<file path="src/rtl/reg_wb_queue.sv">
// Writeback FIFO in front of the register file write port, draining one entry
// per cycle, with youngest-match forwarding of pending writes to two read ports.
module reg_wb_queue #(
    parameter int DEPTH  = 4,
    parameter int ADDR_W = 5,
    parameter int DATA_W = 32,
    localparam int PTR_W = $clog2(DEPTH),
    localparam int CNT_W = $clog2(DEPTH) + 1
) (
    input  logic              clk,
    input  logic              rst_n,
    input  logic              in_valid,
    output logic              in_ready,
    input  logic [ADDR_W-1:0] in_reg,
    input  logic [DATA_W-1:0] in_data,
    input  logic              wb_hold,
    output logic              wr_en,
    output logic [ADDR_W-1:0] wr_reg,
    output logic [DATA_W-1:0] wr_data,
    input  logic [ADDR_W-1:0] rd_reg_1,
    output logic              fwd_hit_1,
    output logic [DATA_W-1:0] fwd_data_1,
    input  logic [ADDR_W-1:0] rd_reg_2,
    output logic              fwd_hit_2,
    output logic [DATA_W-1:0] fwd_data_2,
    output logic [CNT_W-1:0]  count
);

    localparam logic [CNT_W-1:0] FULL_C = CNT_W'(DEPTH);

    logic [ADDR_W-1:0] reg_q  [DEPTH];
    logic [DATA_W-1:0] data_q [DEPTH];
    logic [PTR_W-1:0]  head_q, head_d;
    logic [PTR_W-1:0]  tail_q, tail_d;
    logic [CNT_W-1:0]  count_q, count_d;
    logic              push, pop;

    assign in_ready = (count_q < FULL_C);
    assign push     = in_valid & in_ready & (in_reg != '0);
    assign pop      = (count_q != '0) & ~wb_hold;
    assign wr_en    = pop;
    assign wr_reg   = reg_q[head_q];
    assign wr_data  = data_q[head_q];
    assign count    = count_q;

    always_comb begin
        head_d  = head_q;
        tail_d  = tail_q;
        count_d = count_q;
        if (pop)  head_d = head_q + PTR_W'(1);
        if (push) tail_d = tail_q + PTR_W'(1);
        case ({push, pop})
            2'b10:   count_d = count_q + CNT_W'(1);
            2'b01:   count_d = count_q - CNT_W'(1);
            default: count_d = count_q;
        endcase
    end

    always_ff @(posedge clk or negedge rst_n) begin
        if (!rst_n) begin
            head_q  <= '0;
            tail_q  <= '0;
            count_q <= '0;
        end else begin
            head_q  <= head_d;
            tail_q  <= tail_d;
            count_q <= count_d;
        end
    end

    // Payload storage carries no reset; occupancy alone defines validity.
    always_ff @(posedge clk) begin
        if (push) begin
            reg_q[tail_q]  <= in_reg;
            data_q[tail_q] <= in_data;
        end
    end

    // Walk oldest to youngest so the last match (youngest) wins.
    always_comb begin
        logic [PTR_W-1:0] idx;
        idx        = '0;
        fwd_hit_1  = 1'b0;
        fwd_data_1 = '0;
        fwd_hit_2  = 1'b0;
        fwd_data_2 = '0;
        for (int i = 0; i < DEPTH; i++) begin
            idx = head_q + PTR_W'(i);
            if (CNT_W'(i) < count_q) begin
                if ((rd_reg_1 != '0) && (reg_q[idx] == rd_reg_1)) begin
                    fwd_hit_1  = 1'b1;
                    fwd_data_1 = data_q[idx];
                end
                if ((rd_reg_2 != '0) && (reg_q[idx] == rd_reg_2)) begin
                    fwd_hit_2  = 1'b1;
                    fwd_data_2 = data_q[idx];
                end
            end
        end
    end

    a_no_overflow: assert property (@(posedge clk) disable iff (!rst_n)
        !(push && (count_q == FULL_C)));
    a_no_underflow: assert property (@(posedge clk) disable iff (!rst_n)
        !(pop && (count_q == '0)));

endmodule
</file>
<file path="config.mk">
export PLATFORM = asap7
export DESIGN_NAME = reg_wb_queue
export DESIGN_NICKNAME = d
export VERILOG_FILES = /design/src/rtl/reg_wb_queue.sv
export SDC_FILE = /design/constraint.sdc
export NUM_CORES = 1
export LEC_CHECK = 0
export ABC_AREA = 1
export BUFFER_PORTS_ARGS = -buffer_cell BUFx3_ASAP7_75t_R
export CAP_MARGIN = 20
export CORE_MARGIN = 1
export CORE_UTILIZATION = 65
export CORNER = BC
export CTS_BUF_LIST = BUFx16f_ASAP7_75t_R
export CTS_CLUSTER_SIZE = 30
export DETAILED_ROUTE_END_ITERATION = 12
export PLACE_DENSITY = 0.94
export SLEW_MARGIN = 40
export SYNTH_ARGS = -nofsm -noshare
export SYNTH_HDL_FRONTEND = slang
export SYNTH_SLANG_ARGS = --single-unit
</file>
<file path="constraint.sdc">
# times in ps, capacitances in fF
create_clock -name clk -period 695 [get_ports clk]
set_clock_uncertainty 20 [all_clocks]
set_input_delay 139 -clock clk [delete_from_list [all_inputs] [get_ports clk]]
set_output_delay 139 -clock clk [all_outputs]
set_load 1 [all_outputs]
</file>
=== Word level (Yosys, flattened, before mapping) ===
Memories as Yosys holds them, arrays and structs flattened.
Index checks and enable logic that the tools add are counted.

* Register bits after elaboration: 7
* RAM bits: 148
* Input port bits: 51
* Output and inout bits: 108
* Word-level logic and storage cells: 78
* Memories kept: 2

{| class="wikitable"
|+ Memories
! memory !! words !! bits a word !! rd ports !! clocked after Yosys merged registers in !! write ports !! line !! RTL
|-
| data_q || 4 || 32 || 4 || 0 || 1 || 32 || <nowiki>logic [DATA_W-1:0] data_q [DEPTH];</nowiki>
|-
| reg_q || 4 || 5 || 4 || 0 || 1 || 31 || <nowiki>logic [ADDR_W-1:0] reg_q [DEPTH];</nowiki>
|}

* Add/sub/neg operators: 6
* Magnitude comparators: 5
* Equal/unequal tests: 10
* Muxes and demuxes: 35
* Bitwise logic cells: 4
* Reductions and logical operators: 13

{| class="wikitable"
|+ Operators by type and width
! cell !! number
|-
| $mux 32 || 16
|-
| $eq 5x5->1 || 8
|-
| $mux 1 || 18
|-
| $reduce_bool 5->1 || 3
|-
| $logic_and 1x1->1 || 8
|-
| $lt 1x3->1 const A || 2
|-
| $lt 2x3->1 const A || 2
|-
| $pmux 3 s2 || 1
|-
| $add 2x1->2 const B || 2
|-
| $add 2x2->2 const B || 2
|-
| $add 3x1->3 const B || 1
|-
| $and 1x1->1 || 3
|-
| $lt 3x3->1 const B || 1
|-
| $reduce_bool 3->1 || 1
|-
| $sub 3x1->3 const B || 1
|-
| $eq 2x1->1 const B || 1
|-
| $eq 2x2->1 const B || 1
|-
| $reduce_bool 2->1 || 1
|-
| $not 1->1 || 1
|}

=== Longest topological paths before layout ===
Gate-level depths: netlist of run 1.
An unclocked memory read counts as a cell.

* Depth in word-level cells: 11
* Mapped depth: 15
* Mapped depth without buffers: 12

=== Worst setup path after synthesis of run 1 ===
No wires, ideal clock.

* Path kind: input to output
* From: input rd_reg_1[1]
* To: output fwd_data_1[30]
* Data arrival time: 331.2 ps
* Required time: 536.0 ps
* Slack: 204.8 ps
* Stages on the path: 11
* Path buffers: 2
* Cells stage by stage: BUFx2 > INVx1 > AND3x1 > AOI21x1 > OAI21x1 > NOR2x1 > NAND3x1 > BUFx6f > OAI21x1 > OAI21x1 > NAND2x1

* Cells in the longest elaborated chain, start to end: 10
* Elaborated cells on any way between the ends: 17
* Those cells by class: eq/ne: 4; mux: 8; reduce/logical: 5

{| class="wikitable"
|+ Ends and longest elaborated chain
! item !! line !! RTL
|-
| start: declaration || 20 || <nowiki>input logic [ADDR_W-1:0] rd_reg_1,</nowiki>
|-
| $eq 5x5->1 / $reduce_bool 5->1 (equally long branches) || 90 || <nowiki>if ((rd_reg_1 != '0) && (reg_q[idx] == rd_reg_1)) begin</nowiki>
|-
| $logic_and 1x1->1 || 90 ||
|-
| $mux 32 || 90 ||
|-
| $mux 32 || 89 || <nowiki>if (CNT_W'(i) < count_q) begin</nowiki>
|-
| $mux 32 || 90 ||
|-
| $mux 32 || 89 ||
|-
| $mux 32 || 90 ||
|-
| $mux 32 || 89 ||
|-
| $mux 32 || 90 ||
|-
| $mux 32 (*) || 89 ||
|-
| end: declaration || 22 || <nowiki>output logic [DATA_W-1:0] fwd_data_1,</nowiki>
|}

Mark *: on every way between the ends. The rest lies on a longest branch, timed or not.

=== Final worst setup path of run 1 ===
* From: register head_q[1]
* To: output fwd_data_2[23]

* Cells in the longest elaborated chain, start to end: 11
* Elaborated cells on any way between the ends: 21
* Those cells by class: add/sub: 3; eq/ne: 4; mux: 8; reduce/logical: 4; memory: 2

{| class="wikitable"
|+ Ends and longest elaborated chain
! item !! line !! RTL
|-
| start: declaration || 33 || <nowiki>logic [PTR_W-1:0] head_q, head_d;</nowiki>
|-
| start signal: assignment || 61 || <nowiki>head_q <= '0;</nowiki>
|-
| start signal: assignment || 65 || <nowiki>head_q <= head_d;</nowiki>
|-
| branches (longest 10 deep; another with $mem_v2 4x5) || - ||
|-
| $mux 32 (*) || 89 ||
|-
| end: declaration || 25 || <nowiki>output logic [DATA_W-1:0] fwd_data_2,</nowiki>
|}

Every way passes the cells marked *.

==> results of run 1 <==
[how the worst max path moves through the flow]
stage	from	slack, ps	end
after floorplan	rd_reg_1[1]	205	fwd_data_1[30]
after global placement	head_q[1]	111	fwd_data_2[23]
after detailed placement	head_q[1]	107	fwd_data_2[30]
after CTS	head_q[1]	52	fwd_data_2[30]
after global routing	head_q[1]	24	fwd_data_2[24]
final	head_q[1]	28	fwd_data_2[23]
[critical path: cells and delay by family (launching register included)]
kind | cells | cell delay (ps)
buffers and inverters | 4 | 104
AOI/OAI and AO/OA | 2 | 21
DFF | 1 | 86
and+or+nand+nor | 6 | 121
xor gates and xnor gates | 1 | 83
[final cells by class]
type / count / area (um2) / area share
well taps: 138 / 4.02 / 0.0163
clock buffers: 22 / 7.06 / 0.0285
flip-flops and latches: 155 / 45.8 / 0.185
clock inverters: 9 / 1.37 / 0.00554
repair buffers: 196 / 19.8 / 0.0801
inverters: 113 / 5.03 / 0.0203
multi-input cells: 1619 / 164 / 0.663
tie cells: 7 / 0.306 / 0.00124
[registers in the layout, summed over array words and instances (netlist names)]
signal	flops
data_q	128
reg_q	20
count	3
head_q	2
tail_q	2
[synth_stat cells, drive strengths merged]
master and n:
AO21 311, OAI22 1, NOR2 304, NAND2 322, OAI21 181, TIEHI 1, XOR2 8, BUF 164
OR2 3, OA21 68, DFFHQN 148, OR3 2, AND3 13, DFFASRHQN 7, XNOR2 1, INV 113
AOI21 85, OA22 1, NAND3 14, NOR3 136, AND2 168, OR5 1
[cells by family after synthesis]
group,synth area share
xor+xnor,0.00634
compound gates,0.285
other cells,0.000190
simple gates,0.421
flops,0.199
buf+inv,0.0886
[per-layer routing]
layer	up-vias	routed length [um]
M7	-	3
M1	6803	-
M5	6	222
M3	1302	2640
M4	254	619
M2	9415	1680
M6	2	2
[through the flow]
step,hold slack (ps),std cells,power [mW],setup WS [ps]
after floorplan,26.2,2058,3.84,205
after global placement,27.1,2216,4.25,111
after detailed placement,27.0,2222,4.31,107
after CTS,27.6,2253,4.80,51.7
after global routing,28.5,2259,4.98,23.6
final,27.6,2259,4.85,28.3
[report_power, final]
part           internal, mW  switching, mW
registers             0.645          0.187
logic                  1.49           2.05
clock network         0.298          0.176
==> impl_metrics.json, run 1 <==
{
  "status": "finished, final reports clean",
  "clk_pin_slew_ps": 12,
  "fp.dieH_um": 20.8,
  "fmax_mhz": 1500,
  "hp-class": "reg -> reg",
  "hold_violations": 0,
  "pin_count": 159,
  "placementRows": 69,
  "antenna_cells": 0,
  "grt_util_m2": 0.301,
  "rr_endpoint": "data_q[3][31]",
  "synthTopCellsByArea": "DFFHQNx1 19%, AO21x1 12%, NAND2x1 12%, NOR2x1 11%, NOR3x1 9.4%",
  "place.gp.congestion": 0.620,
  "required_ps": 536,
  "syn_area_um2": 230,
  "post_cts_resized": 0,
  "dr.pass1.iters": 4,
  "grt_pass1_wl_um": 8040,
  "synth.avg_cell_area_um2": 0.112,
  "grt_pass1_vias": 16500,
  "grt.overflow.total": 0,
  "final_cell_mix": "311 x AO21x1, 311 x NAND2x1, 299 x NOR2x1",
  "clock-sinks": 155,
  "start_kind": "flip-flop",
  "track_usage": 0.142,
  "tightest_slew_ps": 185,
  "routedWlPerCell_um": 2.29,
  "clk_latency_ps": 52,
  "fillers": 1601,
  "wl_um": 5180,
  "clockBufferDepth": 2,
  "numCtsBuffers": 17,
  "r2r-start": "count[2]",
  "slew_headroom": 0.423,
  "cts_max_level": 4,
  "area_growth_pct": 7.73,
  "use_m3": 0.303,
  "grt_use_m4": 0.0356,
  "coreArea_um2": 349,
  "grt_start_max_net_pins": 81,
  "yosysTopAreaCell": "DFFHQNx1",
  "crit_slowest_cell": "DFFASRHQNx1",
  "die_w_um": 20.8,
  "final-setup-viol-count": 0,
  "min_to": "data_q[2][4]",
  "viasPerCell": 7.87,
  "post-cts-setup-buffer-count": 0,
  "critPathCaptureType": "output pin",
  "syn-instance-count": 2052,
  "power.density_nw_per_um2": 19600,
  "initial_utilization": 0.658,
  "slew_viol_final": 0,
  "reg2regPathDepth": 7,
  "cp.arrival_ps": 508,
  "hold_start": "data_q[2][4]",
  "drc": 0,
  "path_class": "reg -> out",
  "drive_gt1_frac": 0.238,
  "maxCapViolCount": 0,
  "placed_area_um2": 237,
  "fin_util": 0.709,
  "static-leakage-power_nw": 162,
  "rsz0062_at_grt": "false",
  "r2r_setup_slack_ps": 334,
  "finalNetCount": 2160,
  "max_stage_delay_ps": 86,
  "crit_chain": "XNOR2x1 > BUFx3 > NAND2x1 > AND2x2 > INVx1 > AOI21x1 > NAND2x1 > NOR3x2 > BUFx6f > NOR2x1 > OAI21x1 > NAND2x1 > BUFx3",
  "finalSetupTns_ps": 0,
  "root_buffer": "BUFx16f",
  "via_count": 17800,
  "ant_nets": 0,
  "critPathMaxFanout": 32,
  "cts_hold_buf": 0,
  "synth-seq-area-share": 0.199,
  "worst_path_most_repeated_cell": "NAND2x1",
  "stdcell_area_um2": 248,
  "ir_worst_vdd_v": 0.00789,
  "yosysUniqueCellTypes": 33,
  "dp_hpwl_um": 3630,
  "busiest_layer": "M3",
  "ys.warnings.count": 1,
  "post-route-period-util": 0.959,
  "tritoncts": "done",
  "fp.dieArea_um2": 433,
  "min_period_ps": 667,
  "ys_seq_elements": 155,
  "drtIter0Drc": 315,
  "synth_top_area_frac": 0.188,
  "hold_depth": 2,
  "io_buffer_count": 158
}
Note: power is estimated with default switching activity, not from simulation.
==> run 2, diff against run 1 <==
Settings changed: PLACE_DENSITY 0.94 to 0.95.
==> impl_metrics.json, run 2 (synthesis gave the netlist of run 1 again) <==
{
  "finalNetCount": 2157,
  "clk_latency_ps": 49,
  "fillers": 1638,
  "slew_viol_final": 0,
  "dr.pass1.iters": 4,
  "rsz0062_at_grt": "false",
  "routedWlPerCell_um": 2.34,
  "grt_pass1_vias": 16600,
  "root_buffer": "BUFx16f",
  "post-cts-setup-buffer-count": 0,
  "crit_slowest_cell": "INVx4",
  "hold_violations": 0,
  "required_ps": 536,
  "hp-class": "reg -> reg",
  "max_stage_delay_ps": 65,
  "dp_hpwl_um": 3600,
  "cts_max_level": 4,
  "track_usage": 0.144,
  "coreArea_um2": 349,
  "wl_um": 5270,
  "min_period_ps": 686,
  "hold_ws_ps": 27.7,
  "grt_pass1_wl_um": 8160,
  "cts_hold_buf": 0,
  "die_w_um": 20.8,
  "maxCapViolCount": 0,
  "viasPerCell": 7.89,
  "grt_start_max_net_pins": 125,
  "grt.overflow.total": 0,
  "numCtsBuffers": 17,
  "tightest_slew_ps": 208,
  "worst_path_most_repeated_cell": "NOR2x1",
  "pin_count": 159,
  "post_cts_resized": 0,
  "path_class": "reg -> out",
  "fmax_mhz": 1460,
  "p_total_mw": 4.87,
  "drtIter0Drc": 280,
  "clockBufferDepth": 2,
  "ant_nets": 0,
  "initial_utilization": 0.658,
  "status": "finished, final reports clean",
  "power.density_nw_per_um2": 19700,
  "io_buffer_count": 158,
  "largest_register_ffs": 128,
  "drc": 0,
  "final_cell_mix": "311 x AO21x1, 311 x NAND2x1, 299 x NOR2x1",
  "drive_gt1_frac": 0.237,
  "clk_pin_slew_ps": 12,
  "largest-register": "data_q",
  "fp.dieH_um": 20.8,
  "finalSetupTns_ps": 0,
  "final-setup-viol-count": 0,
  "ir_worst_vdd_v": 0.00828,
  "crit_chain": "BUFx3 > INVx4 > NOR2x1 > NOR2x1 > NOR2x1 > OR2x2 > NAND2x1 > OAI21x1 > NOR3x2 > BUFx6f > NOR2x1 > OAI21x1 > NAND2x1 > BUFx3",
  "fin_util": 0.710,
  "via_count": 17800,
  "cp.arrival_ps": 527,
  "fp.dieArea_um2": 433,
  "antenna_cells": 0,
  "post-route-period-util": 0.988,
  "placementRows": 69,
  "critPathMaxFanout": 85,
  "start_kind": "flip-flop",
  "critPathCaptureType": "output pin",
  "clock-sinks": 155,
  "static-leakage-power_nw": 162,
  "place.gp.congestion": 0.601,
  "tritoncts": "done",
  "area_growth_pct": 7.80,
  "slew_headroom": 0.350
}
run 2: cell types whose count changed in the layout (fill, tap and decap cells not counted), sizes merged:
cell     change
BUF          -3
CKINVDC      -1
INV          +1
run 2: where the power goes:
group / switching [mW] / total [mW] / internal, mW
sequential: 0.184 / 0.829 / 0.645
combinational: 2.07 / 3.57 / 1.50
clock: 0.175 / 0.473 / 0.298
total: 2.42 / 4.87 / 2.45
run 2: final cells by class:
type	count	area (um2)	area share
multi-input cells	1619	164	0.663
flip-flops and latches	155	45.8	0.185
repair buffers	193	20.1	0.0813
clock inverters	9	1.20	0.00483
inverters	113	5.03	0.0203
tie cells	7	0.306	0.00124
well taps	138	4.02	0.0162
clock buffers	22	7.06	0.0285
run 2: worst max-delay path: cells and delay by family (launching register included):
kind                   cells  cell delay (ps)
AOI/OAI and AO/OA          2               25
DFF                        1               46
and+or+nand+nor            8              190
buffers and inverters      4              153
run 2: per-stage QoR:
stage	worst slack (ps)	std cells	cell area, um2
floorplan	205	2058	230
global placement	104	2214	236
detailed placement	95.3	2216	237
CTS	41.1	2247	245
global route	1.80	2256	248
finish	8.54	2256	248
run 2: metal layers:
layer	part of all wire	track usage	routed length, um	up-vias
M1	-	-	-	6798
M2	0.31	0.296	1650	9471
M3	0.53	0.325	2790	1285
M4	0.12	0.0312	617	241
M5	0.040	0.0414	211	6
M6	0.00076	0	4	0
M7	0	0	0	-
run 2: final timing paths:
kind | startpoint | end | slack, ps | depth (start not counted)
worst max register to register | head_q[0] | head_q[0] | 379 | 4
min in group asynchronous | rst_n | tail_q[0] | 63 | 1
worst max-delay path | head_q[0] | fwd_data_1[17] | 9 | 14
worst min register to register | data_q[2][17] | data_q[2][17] | 28 | 2
worst min-delay path | data_q[2][17] | data_q[2][17] | 28 | 2
max in group asynchronous | rst_n | head_q[0] | 576 | 1
==> run 3, diff against run 2 <==
Settings changed: RECOVER_POWER set to 50.
==> impl_metrics.json, run 3 (synthesis gave the netlist of run 1 again) <==
{
  "status": "finished, violations left",
  "violations": "max-capacitance violations, max-slew violations",
  "rsz0062_at_grt": "false",
  "multiInputGateArea_um2": 164,
  "final-setup-viol-count": 0,
  "fillers": 1652,
  "ir_worst_vdd_v": 0.00827,
  "initial_utilization": 0.658,
  "drive_gt1_frac": 0.235,
  "fp.dieArea_um2": 433,
  "place.gp.congestion": 0.601,
  "slew_viol_final": 65,
  "power.density_nw_per_um2": 19700,
  "ant_nets": 0,
  "largest-register": "data_q",
  "grt_pass1_vias": 16600,
  "via_count": 17700,
  "cts_max_level": 4,
  "p_total_mw": 4.86,
  "dr.pass1.iters": 4,
  "crit_slowest_cell": "INVx4",
  "pin_count": 159,
  "root_buffer": "BUFx16f",
  "placementRows": 69,
  "tightest_slew_ps": 466,
  "clk_latency_ps": 49,
  "slew_headroom": -0.457,
  "required_ps": 536,
  "fmax_mhz": 1460,
  "clockBufferDepth": 2,
  "cp.arrival_ps": 526,
  "viasPerCell": 7.86,
  "min_period_ps": 685,
  "clock-sinks": 155,
  "tritoncts": "done",
  "grt_start_max_net_pins": 125,
  "track_usage": 0.144,
  "grt.overflow.total": 0,
  "antenna_cells": 0,
  "hp-class": "reg -> reg",
  "p_sw_frac": 0.498,
  "die_w_um": 20.8,
  "power_frac_comb": 0.732,
  "clkPwrFrac": 0.097,
  "clk_pin_slew_ps": 11,
  "wl_um": 5280,
  "maxCapViolCount": 1,
  "fp.dieH_um": 20.8,
  "crit_chain": "BUFx3 > INVx4 > NOR2x1 > NOR2x1 > NOR2x1 > OR2x2 > NAND2x1 > OAI21x1 > NOR3x2 > BUFx6f > NOR2x1 > OAI21x1 > NAND2x1 > BUFx3",
  "post_cts_resized": 0,
  "worst_path_most_repeated_cell": "NOR2x1",
  "post-cts-setup-buffer-count": 0,
  "routedWlPerCell_um": 2.34,
  "path_class": "reg -> out",
  "register_area_um2": 45.8,
  "finalSetupTns_ps": 0,
  "static-leakage-power_nw": 159,
  "largest_register_ffs": 128,
  "numCtsBuffers": 17,
  "area_growth_pct": 7.26,
  "finalNetCount": 2157,
  "cts_hold_buf": 0,
  "hold_violations": 0,
  "critPathCaptureType": "output pin",
  "switchingPower_mw": 2.42,
  "drc": 0,
  "start_kind": "flip-flop",
  "dp_hpwl_um": 3600,
  "critPathMaxFanout": 85,
  "p_seq_frac": 0.170,
  "fin_util": 0.706,
  "final_cell_mix": "311 x AO21x1, 311 x NAND2x1, 301 x NOR2x1",
  "power.internal_mw": 2.44,
  "post-route-period-util": 0.986,
  "drtIter0Drc": 276,
  "coreArea_um2": 349,
  "grt_pass1_wl_um": 8160,
  "max_stage_delay_ps": 63,
  "io_buffer_count": 158
}
run 3: changes by cell type in the layout (fill, tap and decap cells not counted):
| cell | change |
|---|---|
| BUFx12f | -1 |
| BUFx16f | -3 |
| BUFx2 | +14 |
| BUFx3 | -10 |
| NOR2x1 | +2 |
| NOR2x2 | -2 |
| OR3x1 | +2 |
| OR3x2 | -1 |
| OR3x4 | -1 |
run 3: power groups by stage:
stage	registers (mW)	logic (mW)	clock network, mW
global route	0.838	3.68	0.483
detailed placement	0.834	3.47	0
finish	0.829	3.56	0.472
global placement	0.828	3.42	0
CTS	0.827	3.50	0.471
floorplan	0.811	3.03	0
run 3: cell type report:
type	count	share of cell area
timing repair buffer	193	0.0774
clock inverter	9	0.00485
tap	138	0.0163
multi-input combinational	1619	0.665
inverter	113	0.0204
tie	7	0.00124
clock buffer	22	0.0286
sequential	155	0.186
run 3: per-stage QoR:
step / hold WS (ps) / cell area (um2) / setup WS [ps] / cells
2_1_floorplan: 26.2 / 230 / 205 / 2058
3_3_place_gp: 27.1 / 236 / 104 / 2214
3_5_place_dp: 27.1 / 237 / 95.3 / 2216
4_1_cts: 27.6 / 245 / 41.1 / 2247
5_1_grt: 28.9 / 246 / 1.80 / 2256
6_report: 27.6 / 246 / 10.0 / 2256
run 3: path summary, 6_finish.rpt:
path                               start             end  slack (ps)  depth (start not counted)
setup / recovery               head_q[0]  fwd_data_1[17]          10                         14
hold / removal             data_q[2][17]   data_q[2][17]          28                          2
setup reg to reg                count[2]   data_q[0][12]         265                          4
hold reg to reg            data_q[2][17]   data_q[2][17]          28                          2
max in group asynchronous          rst_n       head_q[0]         573                          1
min in group asynchronous          rst_n        count[0]          66                          1
run 3: metal layers:
metal,wire length (um),vias to the layer above,global-route usage
M1,-,6798,-
M4,609,236,0.0312
M3,2800,1273,0.325
M6,4,0,0
M2,1650,9409,0.296
M5,212,6,0.0414
M7,0,-,0
run 3: worst max-delay path, delay by kind of cell, from the launching register on:
family / cells / cell delay (ps)
AO/OA/AOI/OAI: 2 / 24
buffers and inverters: 4 / 151
flip-flops: 1 / 45
AND/OR/NAND/NOR: 8 / 189
